The PDK used here is IHP SG13G2 with a modified .lib file: the timing, capacitance and power values were changed, while the .lef, .gds and wire RC files are unchanged. All results below are for the modified .lib, and differ from what the original PDK gives.

$ cat src/rtl/fifo_write_arbiter.sv
// rtl/fifo_write_arbiter.sv - round-robin, packet-locked write arbiter in front of a FIFO write port
module fifo_write_arbiter #(
    parameter int NumReq  = 4,
    parameter int Width   = 9,
    parameter int IdWidth = 2
) (
    input  logic                      Clk,
    input  logic                      Reset_n,
    input  logic [NumReq-1:0]         Req,
    input  logic [NumReq*Width-1:0]   ReqDin,
    input  logic [NumReq-1:0]         ReqLast,
    output logic [NumReq-1:0]         Ack,
    output logic                      FifoWrite,
    output logic [Width-1:0]          FifoDin,
    input  logic                      FifoFull,
    input  logic                      FifoProgFull,
    output logic                      Busy,
    output logic [IdWidth-1:0]        GrantId
);

    typedef enum logic {
        IDLE  = 1'b0,
        BURST = 1'b1
    } state_t;

    state_t             state;
    state_t             state_next;
    logic [IdWidth-1:0] last_q;
    logic [IdWidth-1:0] last_next;
    logic [IdWidth-1:0] grant_q;
    logic [IdWidth-1:0] grant_next;
    logic [IdWidth-1:0] pick;
    logic [IdWidth-1:0] cand;
    logic               pick_valid;
    logic [Width-1:0]   din_arr [NumReq];

    genvar gi;
    generate
        for (gi = 0; gi < NumReq; gi++) begin : g_slice
            assign din_arr[gi] = ReqDin[gi*Width +: Width];
        end
    endgenerate

    // Round-robin search: scan farthest-first so the nearest requester after Last wins.
    always_comb begin
        pick       = '0;
        pick_valid = 1'b0;
        cand       = '0;
        for (int k = NumReq; k >= 1; k--) begin
            cand = IdWidth'((int'(last_q) + k) % NumReq);
            if (Req[cand]) begin
                pick       = cand;
                pick_valid = 1'b1;
            end
        end
    end

    // Write-port decode: only the owner can be acked, and only while the FIFO has room.
    always_comb begin
        Ack     = '0;
        FifoDin = '0;
        if (state == BURST) begin
            Ack[grant_q] = Req[grant_q] & ~FifoFull;
            FifoDin      = din_arr[grant_q];
        end
    end

    assign FifoWrite = |Ack;

    // Next-state: arbitrate in IDLE below prog-full; leave BURST only once the last word is written.
    always_comb begin
        state_next = state;
        last_next  = last_q;
        grant_next = grant_q;
        case (state)
            IDLE: begin
                if (pick_valid && !FifoProgFull) begin
                    state_next = BURST;
                    last_next  = pick;
                    grant_next = pick;
                end
            end
            BURST: begin
                if (Ack[grant_q] && ReqLast[grant_q]) begin
                    state_next = IDLE;
                end
            end
            default: state_next = IDLE;
        endcase
    end

    // State, pointer and grant registers; Last resets to the top index so requester 0 is searched first.
    always_ff @(posedge Clk or negedge Reset_n) begin
        if (!Reset_n) begin
            state   <= IDLE;
            last_q  <= IdWidth'(NumReq - 1);
            grant_q <= '0;
        end else begin
            state   <= state_next;
            last_q  <= last_next;
            grant_q <= grant_next;
        end
    end

    assign Busy    = (state == BURST);
    assign GrantId = grant_q;

endmodule

$ cat config.mk
export PLATFORM = ihp-sg13g2
export DESIGN_NAME = fifo_write_arbiter
export DESIGN_NICKNAME = d
export VERILOG_FILES = /design/src/rtl/fifo_write_arbiter.sv
export SDC_FILE = /design/constraint.sdc
export NUM_CORES = 1
export LEC_CHECK = 0
export BUFFER_PORTS_ARGS = -buffer_cell sg13g2_buf_2
export CORE_MARGIN = 20
export CORE_UTILIZATION = 24
export DETAILED_ROUTE_END_ITERATION = 10
export LIB_FILES = /design/modified/sg13g2_stdcell_typ_1p20V_25C.lib
export MAX_ROUTING_LAYER = Metal4
export SETUP_SLACK_MARGIN = 0.02
export SLEW_MARGIN = 0
export SYNTH_ARGS = -nofsm -noshare
export SYNTH_HDL_FRONTEND = slang
export SYNTH_SLANG_ARGS = --single-unit
$ cat constraint.sdc
create_clock -name Clk -period 0.9 [get_ports Clk]
set_clock_uncertainty 0.15 [all_clocks]
set_input_delay 0.225 -clock Clk [delete_from_list [all_inputs] [get_ports Clk]]
set_output_delay 0.225 -clock Clk [all_outputs]
set_load 0.05 [all_outputs]
$ cat ihp-sg13g2_excerpts/config.mk
# Some lines of ihp-sg13g2/config.mk
# The design's config.mk overrides what is set with ?=.
export DONT_USE_CELLS += \
sg13g2_lgcp_1 \
sg13g2_sighold \
sg13g2_slgcp_1 \
sg13g2_dfrbp_2
export IO_PLACER_V ?= Metal2
export IO_PLACER_H ?= Metal3
export CORE_MARGIN ?= 17.5
export PLACE_DENSITY ?= 0.65
export MIN_ROUTING_LAYER    ?= Metal2
export MAX_ROUTING_LAYER    ?= Metal5
$ cat ihp-sg13g2_excerpts/tech.lef
# Some lines of ihp-sg13g2/lef/sg13g2_tech.lef
LAYER Metal2
  TYPE ROUTING ;
  DIRECTION VERTICAL ;
  PITCH 0.48 ;
  WIDTH 0.20 ;
END Metal2
LAYER Metal3
  TYPE ROUTING ;
  DIRECTION HORIZONTAL ;
  PITCH 0.42 ;
  WIDTH 0.20 ;
END Metal3
LAYER Metal4
  TYPE ROUTING ;
  DIRECTION VERTICAL ;
  PITCH 0.48 ;
  WIDTH 0.20 ;
END Metal4
LAYER Metal5
  TYPE ROUTING ;
  DIRECTION HORIZONTAL ;
  PITCH 0.42 ;
  WIDTH 0.20 ;
END Metal5
# Some lines of ihp-sg13g2/lef/sg13g2_stdcell.lef
SITE CoreSite
  CLASS CORE ;
  SIZE 0.48 BY 3.78 ;
END CoreSite
$ cat ihp-sg13g2_excerpts/setRC.tcl
# Some lines of ihp-sg13g2/setRC.tcl
# Resistance in kohm and capacitance in pF, per um of wire. Final timing uses extracted values instead.
set_layer_rc -layer Metal2 -resistance 2.53519E-03 -capacitance 1.69121E-04
set_layer_rc -layer Metal3 -resistance 1.54329E-03 -capacitance 1.82832E-04
set_layer_rc -layer Metal4 -resistance 6.31424E-04 -capacitance 1.66454E-04
set_layer_rc -layer Metal5 -resistance 6.84051E-04 -capacitance 8.57431E-05
set_wire_rc -signal -resistance 2.07259E-03 -capacitance 1.73072E-04
set_wire_rc -clock -resistance 2.48603E-03 -capacitance 1.44812E-04
$ cat ihp-sg13g2_excerpts/modified/cells.lib
/* modified .lib (not the original values) */
/* Excerpt of the modified library that the flow read. Cells: for some kinds of gate, the type with
   the most instances after synthesis of the first run. It also covers part of the worst setup path
   after synthesis of the first run. Some of that path's arcs have their delay table, with only the
   index points near the path's slews and loads. Further tables are examples, with their first few
   index points only. Everything else is left out. */
/* /design/modified/sg13g2_stdcell_typ_1p20V_25C.lib (modified) */
library (sg13g2_stdcell_typ_1p20V_25C) {
  delay_model : table_lookup;
  capacitive_load_unit (1,pf);
  leakage_power_unit : "1pW";
  time_unit : "1ns";
  voltage_unit : "1V";
  input_threshold_pct_fall : 50;
  input_threshold_pct_rise : 50;
  nom_voltage : 1.2;
  output_threshold_pct_fall : 50;
  output_threshold_pct_rise : 50;
  slew_lower_threshold_pct_fall : 20;
  slew_lower_threshold_pct_rise : 20;
  slew_upper_threshold_pct_fall : 80;
  slew_upper_threshold_pct_rise : 80;
  power_lut_template (POWER_7x7ds1) {
    variable_1 : input_transition_time;
    variable_2 : total_output_net_capacitance;
  }
  lu_table_template (TIMING_DELAY_7x7ds1) {
    variable_1 : input_net_transition;
    variable_2 : total_output_net_capacitance;
  }
  power_lut_template (passive_POWER_7x1ds1) {
    variable_1 : input_transition_time;
  }
  cell (sg13g2_a221oi_1) {
    area : 14.5152;
    cell_leakage_power : 115.235;
    pin (Y) {
      direction : "output";
      function : "!((A1*A2)+(B1*B2)+C1)";
      max_capacitance : 0.3;
      timing () {
        related_pin : "A1";
        timing_sense : negative_unate;
        timing_type : combinational;
        cell_rise (TIMING_DELAY_7x7ds1) {
          index_1 ("0.0186, 0.0966, 0.174");
          index_2 ("0.001, 0.0234, 0.039");
          values ( \
            "0.0907715, 0.261248, 0.378183", \
            "0.114866, 0.28713, 0.404356", \
            "0.131589, 0.30664, 0.424115" \
          );
        }
      }
    }
    pin (A1) {
      direction : "input";
      capacitance : 0.00353019;
      rise_capacitance : 0.00350009;
      fall_capacitance : 0.0035603;
    }
    pin (A2) {
      direction : "input";
      capacitance : 0.00357294;
      rise_capacitance : 0.0036304;
      fall_capacitance : 0.00351549;
    }
    pin (B1) {
      direction : "input";
      capacitance : 0.00348019;
      rise_capacitance : 0.00347029;
      fall_capacitance : 0.00349009;
    }
    pin (B2) {
      direction : "input";
      capacitance : 0.0035945;
      rise_capacitance : 0.00367145;
      fall_capacitance : 0.00351757;
    }
    pin (C1) {
      direction : "input";
      capacitance : 0.00339852;
      rise_capacitance : 0.00349071;
      fall_capacitance : 0.00330633;
    }
  }
  cell (sg13g2_and2_1) {
    area : 9.072;
    cell_leakage_power : 68.805;
    pin (X) {
      direction : "output";
      function : "(A*B)";
      max_capacitance : 0.3;
      timing () {
        related_pin : "A";
        timing_sense : positive_unate;
        timing_type : combinational;
        cell_rise (TIMING_DELAY_7x7ds1) {
          index_1 ("0.0186, 0.0966, 0.174");
          index_2 ("0.001, 0.0234, 0.039");
          values ( \
            "0.0430934, 0.0878033, 0.11621", \
            "0.0640167, 0.109359, 0.137717", \
            "0.0777472, 0.123627, 0.152131" \
          );
        }
      }
      internal_power () {
        related_pin : "B";
        rise_power (POWER_7x7ds1) {
          index_1 ("0.0186, 0.0966, 0.174");
          index_2 ("0.001, 0.0234");
          values ( \
            "0.00699273, 0.00735288", \
            "0.00677211, 0.00709452", \
            "0.00673192, 0.00700067" \
          );
        }
      }
    }
    pin (A) {
      direction : "input";
      capacitance : 0.0029748;
      rise_capacitance : 0.00297691;
      fall_capacitance : 0.00297267;
    }
    pin (B) {
      direction : "input";
      capacitance : 0.00296726;
      rise_capacitance : 0.00302971;
      fall_capacitance : 0.00290481;
    }
  }
  cell (sg13g2_buf_4) {
    area : 14.5152;
    cell_leakage_power : 232.774;
    pin (X) {
      direction : "output";
      function : "A";
      max_capacitance : 1.2;
      timing () {
        related_pin : "A";
        timing_sense : positive_unate;
        timing_type : combinational;
        cell_rise (TIMING_DELAY_7x7ds1) {
          index_1 ("0.0966, 0.174");
          index_2 ("0.001, 0.0936");
          values ( \
            "0.088924, 0.14959", \
            "0.112235, 0.174854" \
          );
        }
      }
    }
    pin (A) {
      direction : "input";
      capacitance : 0.00433152;
      rise_capacitance : 0.00451526;
      fall_capacitance : 0.00414778;
    }
  }
  cell (sg13g2_buf_8) {
    area : 23.5872;
    pin (X) {
      direction : "output";
      function : "A";
      max_capacitance : 2.4;
      timing () {
        related_pin : "A";
        timing_sense : positive_unate;
        timing_type : combinational;
        cell_rise (TIMING_DELAY_7x7ds1) {
          index_1 ("0.0186, 0.0966, 0.174");
          index_2 ("0.001, 0.1872");
          values ( \
            "0.0441376, 0.101682", \
            "0.074006, 0.132479", \
            "0.093438, 0.153462" \
          );
        }
      }
    }
    pin (A) {
      direction : "input";
      capacitance : 0.010022;
      rise_capacitance : 0.0101894;
      fall_capacitance : 0.00985458;
    }
  }
  cell (sg13g2_dfrbpq_1) {
    area : 48.9888;
    cell_leakage_power : 270.573;
    pin (Q) {
      direction : "output";
      function : "IQ";
      max_capacitance : 0.3;
      timing () {
        related_pin : "CLK";
        timing_sense : non_unate;
        timing_type : rising_edge;
        cell_rise (TIMING_DELAY_7x7ds1) {
          index_1 ("0.0186, 0.0966");
          index_2 ("0.039, 0.0648");
          values ( \
            "0.153626, 0.19531", \
            "0.175818, 0.217295" \
          );
        }
      }
    }
    pin (CLK) {
      direction : "input";
      capacitance : 0.00243732;
      rise_capacitance : 0.00261303;
      fall_capacitance : 0.00223232;
      internal_power () {
        rise_power (passive_POWER_7x1ds1) {
          index_1 ("0.0186, 0.0966, 0.174");
          values ( \
            "0.0114887, 0.0110869, 0.0111144" \
          );
        }
      }
    }
    pin (D) {
      direction : "input";
      capacitance : 0.00124927;
      rise_capacitance : 0.00124039;
      fall_capacitance : 0.00125815;
    }
    pin (RESET_B) {
      direction : "input";
      capacitance : 0.00447626;
      rise_capacitance : 0.004485;
      fall_capacitance : 0.00446897;
    }
    ff (IQ,IQN) {
      clear : "RESET_B'";
      clocked_on : "CLK";
      next_state : "D";
    }
  }
  cell (sg13g2_inv_1) {
    area : 5.4432;
    cell_leakage_power : 53.5527;
    pin (Y) {
      direction : "output";
      function : "!(A)";
      max_capacitance : 0.3;
      timing () {
        related_pin : "A";
        timing_sense : negative_unate;
        timing_type : combinational;
        cell_fall (TIMING_DELAY_7x7ds1) {
          index_1 ("0.0186, 0.0966, 0.174");
          index_2 ("0.001, 0.0234");
          values ( \
            "0.0125268, 0.0454534", \
            "0.025001, 0.0742455", \
            "0.0317563, 0.0956938" \
          );
        }
      }
    }
    pin (A) {
      direction : "input";
      capacitance : 0.00246601;
      rise_capacitance : 0.00251051;
      fall_capacitance : 0.00242151;
    }
  }
  cell (sg13g2_mux4_1) {
    area : 38.1024;
    cell_leakage_power : 195.29;
    pin (X) {
      direction : "output";
      function : "(A0*(!S0*!S1))+(A1*(S0*!S1))+(A2*(!S0*S1))+(A3*(S0*S1))";
      max_capacitance : 0.3;
      timing () {
        related_pin : "A0";
        timing_sense : positive_unate;
        timing_type : combinational;
        cell_rise (TIMING_DELAY_7x7ds1) {
          index_1 ("0.0186, 0.0966, 0.174");
          index_2 ("0.001, 0.0234, 0.039");
          values ( \
            "0.133368, 0.21066, 0.254278", \
            "0.165333, 0.242755, 0.28639", \
            "0.192063, 0.270405, 0.31406" \
          );
        }
      }
      internal_power () {
        related_pin : "S1";
        rise_power (POWER_7x7ds1) {
          index_1 ("0.0186, 0.0966");
          index_2 ("0.001, 0.0234, 0.039");
          values ( \
            "0.00825448, 0.00858659, 0.00863732", \
            "0.00858016, 0.00898242, 0.00900884" \
          );
        }
      }
    }
    pin (A0) {
      direction : "input";
      capacitance : 0.00261546;
      rise_capacitance : 0.00265633;
      fall_capacitance : 0.00257458;
    }
    pin (A1) {
      direction : "input";
      capacitance : 0.00259416;
      rise_capacitance : 0.00263252;
      fall_capacitance : 0.0025558;
    }
    pin (A2) {
      direction : "input";
      capacitance : 0.00261419;
      rise_capacitance : 0.00265343;
      fall_capacitance : 0.00257494;
    }
    pin (A3) {
      direction : "input";
      capacitance : 0.00267224;
      rise_capacitance : 0.00271039;
      fall_capacitance : 0.00263409;
    }
    pin (S0) {
      direction : "input";
      capacitance : 0.00775385;
      rise_capacitance : 0.00924082;
      fall_capacitance : 0.00626689;
    }
    pin (S1) {
      direction : "input";
      capacitance : 0.00471697;
      rise_capacitance : 0.0047689;
      fall_capacitance : 0.00466503;
    }
  }
  cell (sg13g2_nand2_1) {
    area : 7.2576;
    cell_leakage_power : 66.6214;
    pin (Y) {
      direction : "output";
      function : "!(A*B)";
      max_capacitance : 0.3;
      timing () {
        related_pin : "A";
        timing_sense : negative_unate;
        timing_type : combinational;
        cell_rise (TIMING_DELAY_7x7ds1) {
          index_1 ("0.0186, 0.0966, 0.174");
          index_2 ("0.001, 0.0234, 0.039");
          values ( \
            "0.0143123, 0.054722, 0.0819605", \
            "0.0275345, 0.0815932, 0.109803", \
            "0.034133, 0.102884, 0.134463" \
          );
        }
      }
    }
    pin (A) {
      direction : "input";
      capacitance : 0.00245304;
      rise_capacitance : 0.00248849;
      fall_capacitance : 0.00241759;
    }
    pin (B) {
      direction : "input";
      capacitance : 0.0025314;
      rise_capacitance : 0.00263163;
      fall_capacitance : 0.00243117;
    }
  }
  cell (sg13g2_nor4_1) {
    area : 10.8864;
    pin (Y) {
      direction : "output";
      function : "!(A+B+C+D)";
      max_capacitance : 0.3;
      timing () {
        related_pin : "A";
        timing_sense : negative_unate;
        timing_type : combinational;
        cell_rise (TIMING_DELAY_7x7ds1) {
          index_1 ("0.0186, 0.0966");
          index_2 ("0.039, 0.0648");
          values ( \
            "0.469755, 0.721067", \
            "0.491779, 0.743642" \
          );
        }
      }
    }
    pin (A) {
      direction : "input";
      capacitance : 0.00283741;
      rise_capacitance : 0.00280478;
      fall_capacitance : 0.00287004;
    }
    pin (B) {
      direction : "input";
      capacitance : 0.00285285;
      rise_capacitance : 0.00284418;
      fall_capacitance : 0.00286151;
    }
    pin (C) {
      direction : "input";
      capacitance : 0.00282371;
      rise_capacitance : 0.00283686;
      fall_capacitance : 0.00281056;
    }
    pin (D) {
      direction : "input";
      capacitance : 0.00269096;
      rise_capacitance : 0.00277824;
      fall_capacitance : 0.00260369;
    }
  }
  cell (sg13g2_nor4_2) {
    area : 21.7728;
    cell_leakage_power : 81.8093;
    pin (Y) {
      direction : "output";
      function : "!(A+B+C+D)";
      max_capacitance : 0.6;
    }
    pin (A) {
      direction : "input";
      capacitance : 0.00547094;
      rise_capacitance : 0.00540773;
      fall_capacitance : 0.00553413;
    }
    pin (B) {
      direction : "input";
      capacitance : 0.0054313;
      rise_capacitance : 0.00541482;
      fall_capacitance : 0.00544778;
    }
    pin (C) {
      direction : "input";
      capacitance : 0.00538846;
      rise_capacitance : 0.00541514;
      fall_capacitance : 0.00536177;
    }
    pin (D) {
      direction : "input";
      capacitance : 0.00525727;
      rise_capacitance : 0.00543275;
      fall_capacitance : 0.0050818;
    }
  }
  cell (sg13g2_o21ai_1) {
    area : 9.072;
    cell_leakage_power : 53.1888;
    pin (Y) {
      direction : "output";
      function : "!((A1+A2)*B1)";
      max_capacitance : 0.3;
      timing () {
        related_pin : "A1";
        timing_sense : negative_unate;
        timing_type : combinational;
        cell_rise (TIMING_DELAY_7x7ds1) {
          index_1 ("0.0186, 0.0966, 0.174");
          index_2 ("0.001, 0.0234, 0.039");
          values ( \
            "0.0454522, 0.152066, 0.225069", \
            "0.0648368, 0.174102, 0.247297", \
            "0.0774411, 0.19296, 0.266423" \
          );
        }
      }
    }
    pin (A1) {
      direction : "input";
      capacitance : 0.00340527;
      rise_capacitance : 0.00349882;
      fall_capacitance : 0.00331171;
    }
    pin (A2) {
      direction : "input";
      capacitance : 0.00337401;
      rise_capacitance : 0.00356282;
      fall_capacitance : 0.0031852;
    }
    pin (B1) {
      direction : "input";
      capacitance : 0.00324173;
      rise_capacitance : 0.00333262;
      fall_capacitance : 0.00315084;
    }
  }
  cell (sg13g2_or3_1) {
    area : 12.7008;
    cell_leakage_power : 52.4269;
    pin (X) {
      direction : "output";
      function : "(A+B+C)";
      max_capacitance : 0.3;
      timing () {
        related_pin : "A";
        timing_sense : positive_unate;
        timing_type : combinational;
        cell_rise (TIMING_DELAY_7x7ds1) {
          index_1 ("0.0186, 0.0966");
          index_2 ("0.001, 0.0234");
          values ( \
            "0.0587463, 0.120299", \
            "0.0959522, 0.157864" \
          );
        }
      }
    }
    pin (A) {
      direction : "input";
      capacitance : 0.00243858;
      rise_capacitance : 0.00244852;
      fall_capacitance : 0.00242864;
    }
    pin (B) {
      direction : "input";
      capacitance : 0.00237597;
      rise_capacitance : 0.00241052;
      fall_capacitance : 0.00234143;
    }
    pin (C) {
      direction : "input";
      capacitance : 0.0022589;
      rise_capacitance : 0.00234943;
      fall_capacitance : 0.00216837;
    }
  }
}
Results with the modified .lib:
; The excerpt's cells in the synthesized netlist of the first run
[synth_cells_by_type]
columns = cell_type, n, area_um2
row1 = mux4_1, 11, 419.1
row2 = and2_1, 11, 99.8
row3 = dfrbpq_1, 5, 244.9
row4 = inv_1, 4, 21.8
row5 = nand2_1, 3, 21.8
row6 = nor4_2, 2, 43.5
row7 = a221oi_1, 2, 29.0
row8 = buf_4, 2, 29.0
row9 = nor4_1, 2, 21.8
row10 = o21ai_1, 2, 18.1
row11 = buf_8, 1, 23.6
row12 = or3_1, 1, 12.7
row13 = other types (12), 18, 192.3
row14 = all cells, 64, 1177.5

; Slew, load and delay along the worst setup path after synthesis of the first run
; No wires, ideal clock.
[synth_launch]
path_kind = register to output
launch_clk_at_ns = 0.0000
[synth_arcs]
columns = cell_type, arc, edges, input_transition_ns, fanout, output_load_pF, arc_delay_ns, t_out_ns
row1 = dfrbpq_1, CLK to Q, rise to rise, 0.0000, 2, 0.0545, 0.1734, 0.1734
row2 = buf_4, A to X, rise to rise, 0.1321, 5, 0.0427, 0.1273, 0.3008
row3 = buf_8, A to X, rise to rise, 0.0492, 10, 0.0728, 0.0782, 0.3790
row4 = inv_1, A to Y, rise to fall, 0.0396, 3, 0.0094, 0.0298, 0.4088
row5 = nor4_1, A to Y, fall to rise, 0.0242, 1, 0.0500, 0.5785, 0.9873
[synth_capture]
arrival_time_ns = 0.9873
t_required_ns = 0.5250
slack_ns = -0.4623

Results with the modified .lib:
==> results.py, run 1 <==
metrics = {
    "routing": {
        "drt_wl_total_um": 4580,
        "vias": 806,
        "drt-vias-per-instance": 5.41,
        "drcViolationCount": 0,
        "ant_nets": 0,
        "first_iter_violations": 87,
        "first_pass_iters": 4,
        "wire_per_inst_um": 30.7,
    },
    "logic_synthesis": {
        "syn_nets": 112,
        "yosysSeqAreaShare_pct": 20.8,
        "synthMuxAreaShare_pct": 37.1,
        "ys_ff_latch": 5,
        "syn_avg_cell_area_um2": 18.4,
        "ys.flop_type": "dfrbpq_1",
        "synth_comb_area_leader": "multiplexers",
        "netlist_area_um2": 1180,
        "synth_simple_gate_area_share_pct": 25.0,
        "synthCells": 64,
        "yosysWarnings": 1,
        "synth-compound-area-share_pct": 8.63,
        "ys_types": 24,
        "synthXorXnorAreaFrac_pct": 0,
    },
    "power_and_ir_drop": {
        "powerDensity_nw_per_um2": 1350,
        "p_seq_share_pct": 17.4,
        "p_sw_mw": 1.34,
        "netSwitchingFraction_pct": 40.2,
        "p_comb_share_pct": 77.8,
        "clockPowerShare_pct": 4.8,
        "vdd_drop_max_uv": 14100,
        "p_int_mw": 2.00,
        "p_leak_nw": 83.2,
    },
    "worst_setup_path": {
        "r2r_start": "Busy",
        "critPathMaxFanout": 8,
        "worst_setup_path_end_kind": "output pin",
        "reg2reg_depth": 5,
        "crit_arrival_ns": 0.68,
        "required_ns": 0.52,
        "path_class": "flop to output pin",
        "rr_endpoint": "last_q[0]",
        "critPathLaunchType": "flop",
        "reg2reg_slack_ns": 0.06,
    },
    "placement": {
        "placed_area_um2": 1950,
        "dp_hpwl_um": 3900,
        "dp.cells": 140,
        "place_congestion": 0.700,
        "port_buffers": 64,
    },
    "cells_and_area": {
        "nets": 198,
        "fillers": 246,
        "layout_commonest_cell": "buf_2",
        "postLayoutCellArea_um2": 2480,
        "multi_input_area_um2": 878,
        "instances_no_fill": 149,
        "final_util_pct": 55.5,
        "area_growth_pct": 111,
        "final_cell_mix": "buf_2, buf_8, mux4_1, and2_2, buf_1",
        "seqCellArea_um2": 250,
        "num_antenna_cells": 0,
        "layout-drive-gt1-share_pct": 68.5,
    },
    "die": {
        "initial_core_util_pct": 26.3,
        "die_height_um": 110,
        "tapCellCount": 0,
        "core_um2": 4470,
        "die-area_um2": 12100,
        "ioPinCount": 65,
        "num_rows": 17,
        "die_width_um": 110,
    },
    "clocking": {
        "clkTransAtPathRegs_ns": 0.02,
        "postCtsHoldBufs": 0,
        "root_buffer": "buf_4",
        "htreeDepth": 1,
        "cts_made_buffers": 3,
        "clock_latency_ns": 0.12,
        "cts_sinks": 5,
        "clk_path_buf_depth": 2,
        "cts_tree": "done",
    },
    "sta": {
        "tightest_slew_ns": 0.149,
        "min_period_ns": 1.05,
        "finalHoldViolCount": 0,
        "hold_ws_ns": 0.0659,
        "rsz0062_at_grt": "true",
        "finalSetupViolations": 13,
        "final-max-slew-violation-count": 0,
        "min_period_over_period_pct": 117,
        "fanout_violations": 0,
        "relSlewSlack_pct": 94.0,
        "fmax_ghz": 0.950,
        "setup_slack_ns": -0.152,
    },
    "worst_hold_path": {
        "hold_class": "flop to flop",
        "worstHoldPathCells": 2,
        "hold_end": "last_q[1]",
        "hold_start": "last_q[1]",
    },
    "global_route": {
        "grt_usage_pct": 6.71,
        "first_global_vias": 804,
        "grt_pass1_wl_um": 6210,
        "grt.overflow.total": 0,
        "grt_max_degree": 9,
        "antenna_found_initial": 0,
    },
    "status": {
        "status": "finished, violations left",
        "violations": "negative setup slack",
    },
    "flow_run": {
        "drv_cap": 0,
    },
}
[cell families (layout without fill, tap and decap cells)]
logic type / after synthesis / count (layout)
AOI/OAI and AO/OA: 9 / 9
muxes: 12 / 12
and+or+nand+nor: 28 / 28
buffers and inverters: 10 / 95
DFF: 5 / 5
[metrics by stage]
step	TNS, ns	worst slack [ns]	total power [mW]
after global routing	-1.92	-0.172	3.48
after global placement	-1.43	-0.105	2.58
after CTS	-1.51	-0.139	3.19
after floorplan	-0.659	-0.0963	2.19
final	-1.54	-0.152	3.34
after detailed placement	-1.56	-0.119	2.60
[synth_stat cells (2+ instances only)]
| cell type | count | area (um^2) |
|---|---|---|
| nor4_1 | 2 | 21.8 |
| dfrbpq_1 | 5 | 245 |
| mux4_1 | 11 | 419 |
| nand2b_1 | 2 | 18.1 |
| buf_4 | 2 | 29.0 |
| o21ai_1 | 2 | 18.1 |
| inv_1 | 4 | 21.8 |
| and2_1 | 11 | 99.8 |
| nor4_2 | 2 | 43.5 |
| and4_1 | 2 | 29.0 |
| nand2_1 | 3 | 21.8 |
| a21oi_1 | 2 | 18.1 |
| nor2b_1 | 2 | 18.1 |
| a21o_1 | 2 | 25.4 |
| buf_2 | 2 | 18.1 |
| a221oi_1 | 2 | 29.0 |
[state kept, by name, summed over array words and instances (netlist names)]
name and cells:
GrantId 2, last_q 2, Busy 1
[worst max-delay path by stage]
stage | startpoint | end
after detailed placement | Req[3] | FifoWrite
after global placement | Req[3] | FifoWrite
after floorplan | GrantId[0] | Ack[1]
final | GrantId[0] | FifoDin[3]
after global routing | GrantId[0] | FifoDin[3]
after CTS | GrantId[0] | FifoDin[8]
[per-layer routing]
layer / global-route usage, % / wire (um) / vias to the layer above
Metal1: - / - / 433
Metal2: 13.0 / 2760 / 353
Metal3: 7.03 / 1710 / 20
Metal4: 0 / 105 / 0
Metal5: - / 0 / -
[critical path: stages (launching register included)]
cell,delay [ns]
dfrbpq_2,0.13
buf_16,0.07
mux4_1,0.22
and2_2,0.07
buf_8,0.07
[power by group through the flow]
stage               logic, mW  clock network [mW]  registers [mW]
finish                   2.60               0.160           0.582
CTS                      2.45               0.161           0.574
floorplan                1.56                   0           0.639
detailed placement       2.03                   0           0.574
global placement         2.01                   0           0.569
global route             2.71               0.180           0.594
[layout make-up]
type	count	area share (%)
clock buffers	4	2.05
inverters	4	1.39
multi-input cells	49	35.4
flip-flops and latches	5	10.1
repair buffers	87	51.1
[repair_timing]
| item | 4_1_cts | 5_1_grt |
|---|---|---|
| gates cloned | 0 | 0 |
| gates resized for setup | 40 | 10 |
| setup endpoints to repair | 16 | 16 |
| pin swaps | 3 | 7 |
| setup buffers | 2 | 4 |
| endpoints found under the hold margin | 0 | 0 |
Power figures use the tool's default switching activity.
==> inputs of run 2 (changes only) <==
--- a/config.mk
+++ b/config.mk
@@ -5,10 +5,11 @@
 export SDC_FILE = /design/constraint.sdc
 export NUM_CORES = 1
 export LEC_CHECK = 0
-export BUFFER_PORTS_ARGS = -buffer_cell sg13g2_buf_2
 export CORE_MARGIN = 20
 export CORE_UTILIZATION = 24
 export DETAILED_ROUTE_END_ITERATION = 10
+export DONT_BUFFER_PORTS = 1
+export GPL_TIMING_DRIVEN = 0
 export LIB_FILES = /design/modified/sg13g2_stdcell_typ_1p20V_25C.lib
 export MAX_ROUTING_LAYER = Metal4
 export SETUP_SLACK_MARGIN = 0.02
Results with the modified .lib:
==> results.py, run 2 (synthesized netlist as in run 1, its figures left out) <==
metrics = {
    "status": {
        "status": "finished, violations left",
        "violations": "negative setup slack",
    },
    "cells_and_area": {
        "multi_input_area_um2": 876,
        "postLayoutCellArea_um2": 1660,
        "nets": 132,
        "layout-drive-gt1-share_pct": 43.4,
        "fillers": 280,
        "layout_commonest_cell": "mux4_1",
        "num_antenna_cells": 0,
        "area_growth_pct": 41.1,
        "seqCellArea_um2": 250,
        "final_cell_mix": "mux4_1, and2_2, buf_1, buf_8, buf_16",
    },
    "routing": {
        "first_iter_violations": 27,
        "drt-vias-per-instance": 7.17,
        "drcViolationCount": 0,
        "ant_nets": 0,
        "drt_wl_total_um": 3660,
        "vias": 595,
        "first_pass_iters": 4,
        "wire_per_inst_um": 44.1,
    },
    "worst_setup_path": {
        "cp_common_cell": "buf_16",
        "critPathLaunchType": "flop",
        "required_ns": 0.52,
        "worst_setup_path_end_kind": "output pin",
        "critPathMaxFanout": 6,
        "max_stage_delay_ns": 0.37,
        "path_class": "flop to output pin",
        "crit_chain": "buf_8 -> buf_16 -> buf_16 -> nor4_2",
        "slowest_stage": "nor4_2",
        "reg2reg_depth": 8,
        "crit_arrival_ns": 0.82,
    },
    "sta": {
        "finalHoldViolCount": 0,
        "finalSetupTns_ns": -3.52,
        "min_period_over_period_pct": 133,
        "finalSetupViolations": 15,
        "rsz0062_at_grt": "true",
        "final-max-slew-violation-count": 0,
        "fmax_ghz": 0.835,
        "tightest_slew_ns": 0.436,
        "relSlewSlack_pct": 82.6,
        "min_period_ns": 1.20,
        "fanout_violations": 0,
        "hold_ws_ns": 0.00718,
        "setup_slack_ns": -0.297,
    },
    "global_route": {
        "grt.overflow.total": 0,
        "use_metal4_pct": 0,
        "first_global_vias": 602,
        "metal3_usage_pct": 6.94,
        "grt_usage_pct": 5.56,
        "grt_pass1_wl_um": 4990,
        "grt_max_degree": 9,
        "use_metal2_pct": 9.27,
        "antenna_found_initial": 0,
        "top_usage_layer": "Metal2",
    },
    "clocking": {
        "htreeDepth": 1,
        "cts_tree": "done",
        "clock_latency_ns": 0.12,
        "cts_made_buffers": 3,
        "cts_sinks": 5,
        "clk_path_buf_depth": 2,
        "root_buffer": "buf_4",
        "clkTransAtPathRegs_ns": 0.02,
    },
    "die": {
        "die_height_um": 110,
        "core_um2": 4470,
        "tapCellCount": 0,
        "die-area_um2": 12100,
        "ioPinCount": 65,
        "initial_core_util_pct": 26.3,
        "num_rows": 17,
        "die_width_um": 110,
    },
    "placement": {
        "place_congestion": 0.692,
        "pre_cts_ws_ns": -0.390,
        "port_buffers": 0,
        "placed_area_um2": 1320,
        "dp_hpwl_um": 3140,
    },
    "worst_hold_path": {
        "hold_class": "input pin to async pin",
    },
    "power_and_ir_drop": {
        "vdd_drop_max_uv": 17600,
        "p_leak_nw": 97.3,
        "powerDensity_nw_per_um2": 1770,
    },
    "flow_run": {
        "drv_cap": 0,
    },
}
-- run 2: area by class of cell --
class                           instances  share of cell area (%)
Multi-Input combinational cell         49                    52.7
Timing Repair Buffer                   15                    17.5
Sequential cell                         5                    15.1
Buffer                                  6                    9.61
Clock buffer                            4                    3.06
Inverter                                4                    2.07
-- run 2: stage by stage --
| step | instances | util [%] | power [mW] |
|---|---|---|---|
| 6_report | 83 | 37.2 | 2.95 |
| 3_3_place_gp | 64 | 29.0 | 2.36 |
| 3_5_place_dp | 67 | 29.5 | 2.41 |
| 4_1_cts | 75 | 33.7 | 2.76 |
| 2_1_floorplan | 64 | - | 2.19 |
| 5_1_grt | 83 | 37.2 | 3.08 |
-- run 2: critical path, delay by kind of cell, from the launching register on --
| family | cells | cell delay, ns |
|---|---|---|
| simple gates | 1 | 0.37 |
| flops | 1 | 0.15 |
| buf+inv | 3 | 0.17 |
-- run 2: worst paths after layout --
check,to,slack (ns),from
max reg2reg,Busy,-0.04,GrantId[1]
min reg2reg,last_q[1],0.07,last_q[1]
max,Ack[1],-0.30,GrantId[1]
min in group Clk,last_q[1],0.07,last_q[1]
max in group asynchronous,Busy,0.58,Reset_n
min,last_q[1],0.007,Reset_n
-- run 2: where the power goes --
group          switching [mW]  internal, mW
clock                  0.0591        0.0963
combinational           0.981          1.14
sequential              0.192         0.475
total                    1.23          1.72
-- run 2: repair_timing --
action	4_1_cts	5_1_grt
gates resized for setup	13	9
setup buffers	4	8
pin swaps	2	2
setup endpoints to repair	14	15
gates cloned	0	0
hold buffers	0	0
-- run 2: metal layers --
metal   wire [um]  share of wire (%)  vias to the layer above
Metal1          -                  -                      304
Metal2       1970                 54                      289
Metal3       1690                 46                        2
Metal4          2              0.055                        0
Metal5          0                  0                        -
==> inputs of run 3 (changes only) <==
--- a/config.mk
+++ b/config.mk
@@ -5,6 +5,8 @@
 export SDC_FILE = /design/constraint.sdc
 export NUM_CORES = 1
 export LEC_CHECK = 0
+export CELL_PAD_IN_SITES_DETAIL_PLACEMENT = 1
+export CELL_PAD_IN_SITES_GLOBAL_PLACEMENT = 2
 export CORE_MARGIN = 20
 export CORE_UTILIZATION = 24
 export DETAILED_ROUTE_END_ITERATION = 10
@@ -12,6 +14,7 @@
 export GPL_TIMING_DRIVEN = 0
 export LIB_FILES = /design/modified/sg13g2_stdcell_typ_1p20V_25C.lib
 export MAX_ROUTING_LAYER = Metal4
+export PLACE_DENSITY_LB_ADDON = 0.1
 export SETUP_SLACK_MARGIN = 0.02
 export SLEW_MARGIN = 0
 export SYNTH_ARGS = -nofsm -noshare
Results with the modified .lib:
==> results.py, run 3 (synthesized netlist as in run 1, its figures left out) <==
metrics = {
    "clocking": {
        "cts_sinks": 5,
        "clock_latency_ns": 0.12,
        "cts_made_buffers": 3,
        "clkTransAtPathRegs_ns": 0.02,
        "cts_tree": "done",
        "root_buffer": "buf_4",
        "clk_path_buf_depth": 2,
        "htreeDepth": 1,
    },
    "routing": {
        "vias": 545,
        "first_pass_iters": 2,
        "drt-vias-per-instance": 6.57,
        "wl_metal2_um": 2210,
        "wl_metal3_um": 1720,
        "drt_wl_total_um": 3930,
        "first_iter_violations": 28,
        "metal4_length_um": 3,
        "wire_per_inst_um": 47.3,
        "ant_nets": 0,
        "drcViolationCount": 0,
        "top_layer": "Metal4",
    },
    "global_route": {
        "grt_max_degree": 9,
        "grt_usage_pct": 5.97,
        "grt_pass1_wl_um": 5360,
        "antenna_found_initial": 0,
        "first_global_vias": 619,
        "grt.overflow.total": 0,
    },
    "flow_run": {
        "drv_cap": 0,
    },
    "placement": {
        "dp.cells": 67,
        "port_buffers": 0,
        "dp_hpwl_um": 3250,
        "place_congestion": 0.672,
    },
    "cells_and_area": {
        "area_growth_pct": 46.7,
        "num_antenna_cells": 0,
        "final_util_pct": 38.6,
        "layout_commonest_cell": "mux4_1",
        "layout-drive-gt1-share_pct": 47.0,
        "fillers": 306,
        "instances_no_fill": 83,
        "nets": 132,
        "final_cell_mix": "mux4_1, and2_2, buf_16, buf_1, buf_8",
    },
    "power_and_ir_drop": {
        "vdd_drop_max_uv": 18400,
        "powerDensity_nw_per_um2": 1770,
        "power_mw": 3.07,
        "p_leak_nw": 93.4,
    },
    "die": {
        "ioPinCount": 65,
        "num_rows": 17,
        "tapCellCount": 0,
        "core_um2": 4470,
        "die-area_um2": 12100,
        "die_width_um": 110,
        "die_height_um": 110,
        "initial_core_util_pct": 26.3,
    },
    "sta": {
        "rsz0062_at_grt": "true",
        "finalSetupViolations": 14,
        "tightest_slew_ns": 0.424,
        "fanout_violations": 0,
        "relSlewSlack_pct": 83.1,
        "finalHoldViolCount": 0,
        "fmax_ghz": 0.836,
        "min_period_over_period_pct": 133,
        "final-max-slew-violation-count": 0,
        "setup_slack_ns": -0.296,
        "min_period_ns": 1.20,
    },
    "status": {
        "status": "finished, violations left",
        "violations": "negative setup slack",
    },
    "worst_hold_path": {
        "hold_class": "input pin to async pin",
    },
    "worst_setup_path": {
        "crit_arrival_ns": 0.82,
        "required_ns": 0.52,
        "path_class": "flop to output pin",
        "worst_setup_path_end_kind": "output pin",
        "critPathMaxFanout": 5,
        "critPathLaunchType": "flop",
    },
}
[run 3: power breakdown]
part | internal, mW | switching, mW
combinational | 1.23 | 1.02
clock | 0.0964 | 0.0606
sequential | 0.475 | 0.187
total | 1.80 | 1.26
[run 3: cell type report]
class / instances / area (um^2) / share of cell area, %
Clock buffer: 4 / 50.8 / 2.94
Inverter: 4 / 34.5 / 2.00
Timing Repair Buffer: 15 / 352 / 20.4
Multi-Input combinational cell: 49 / 880 / 50.9
Buffer: 6 / 160 / 9.24
Sequential cell: 5 / 250 / 14.5
[run 3: path summary, 6_finish.rpt]
check                            from    endpoint  slack, ns  cells past startpoint
max                        GrantId[0]  FifoDin[6]      -0.30                      6
min                           Reset_n   last_q[0]      0.008                      0
max reg2reg                GrantId[0]        Busy       0.01                      8
min reg2reg                 last_q[1]   last_q[1]       0.07                      2
max in group asynchronous     Reset_n        Busy       0.58                      0
min in group Clk             FifoFull        Busy       0.07                      3
[run 3: critical path: stages (launching register included)]
cell      delay [ns]
dfrbpq_2        0.15
buf_8           0.08
buf_16          0.05
buf_16          0.06
buf_16          0.05
mux4_1          0.20
and2_2          0.10
[run 3: per-layer routing]
layer   track usage (%)  vias to the layer above
Metal5                -                        -
Metal4                0                        0
Metal3             6.88                        2
Metal2             10.7                      244
Metal1                -                      299
[run 3: stage by stage]
step / hold slack (ns) / setup slack (ns) / cell area, um^2 / TNS, ns
6_report: 0.00751 / -0.296 / 1730 / -3.55
5_1_grt: 0.00260 / -0.331 / 1730 / -4.02
4_1_cts: 0.00777 / -0.316 / 1590 / -3.72
3_5_place_dp: 0.0685 / -0.413 / 1320 / -3.58
3_3_place_gp: 0.0696 / -0.158 / 1300 / -1.16
2_1_floorplan: 0.0431 / -0.0963 / 1300 / -0.659
[run 3: timing repair]
| item | 4_1_cts | 5_1_grt |
|---|---|---|
| setup endpoints to repair | 14 | 15 |
| gates resized for setup | 15 | 10 |
| hold buffers | 0 | 0 |
| setup buffers | 7 | 7 |
| pin swaps | 2 | 2 |
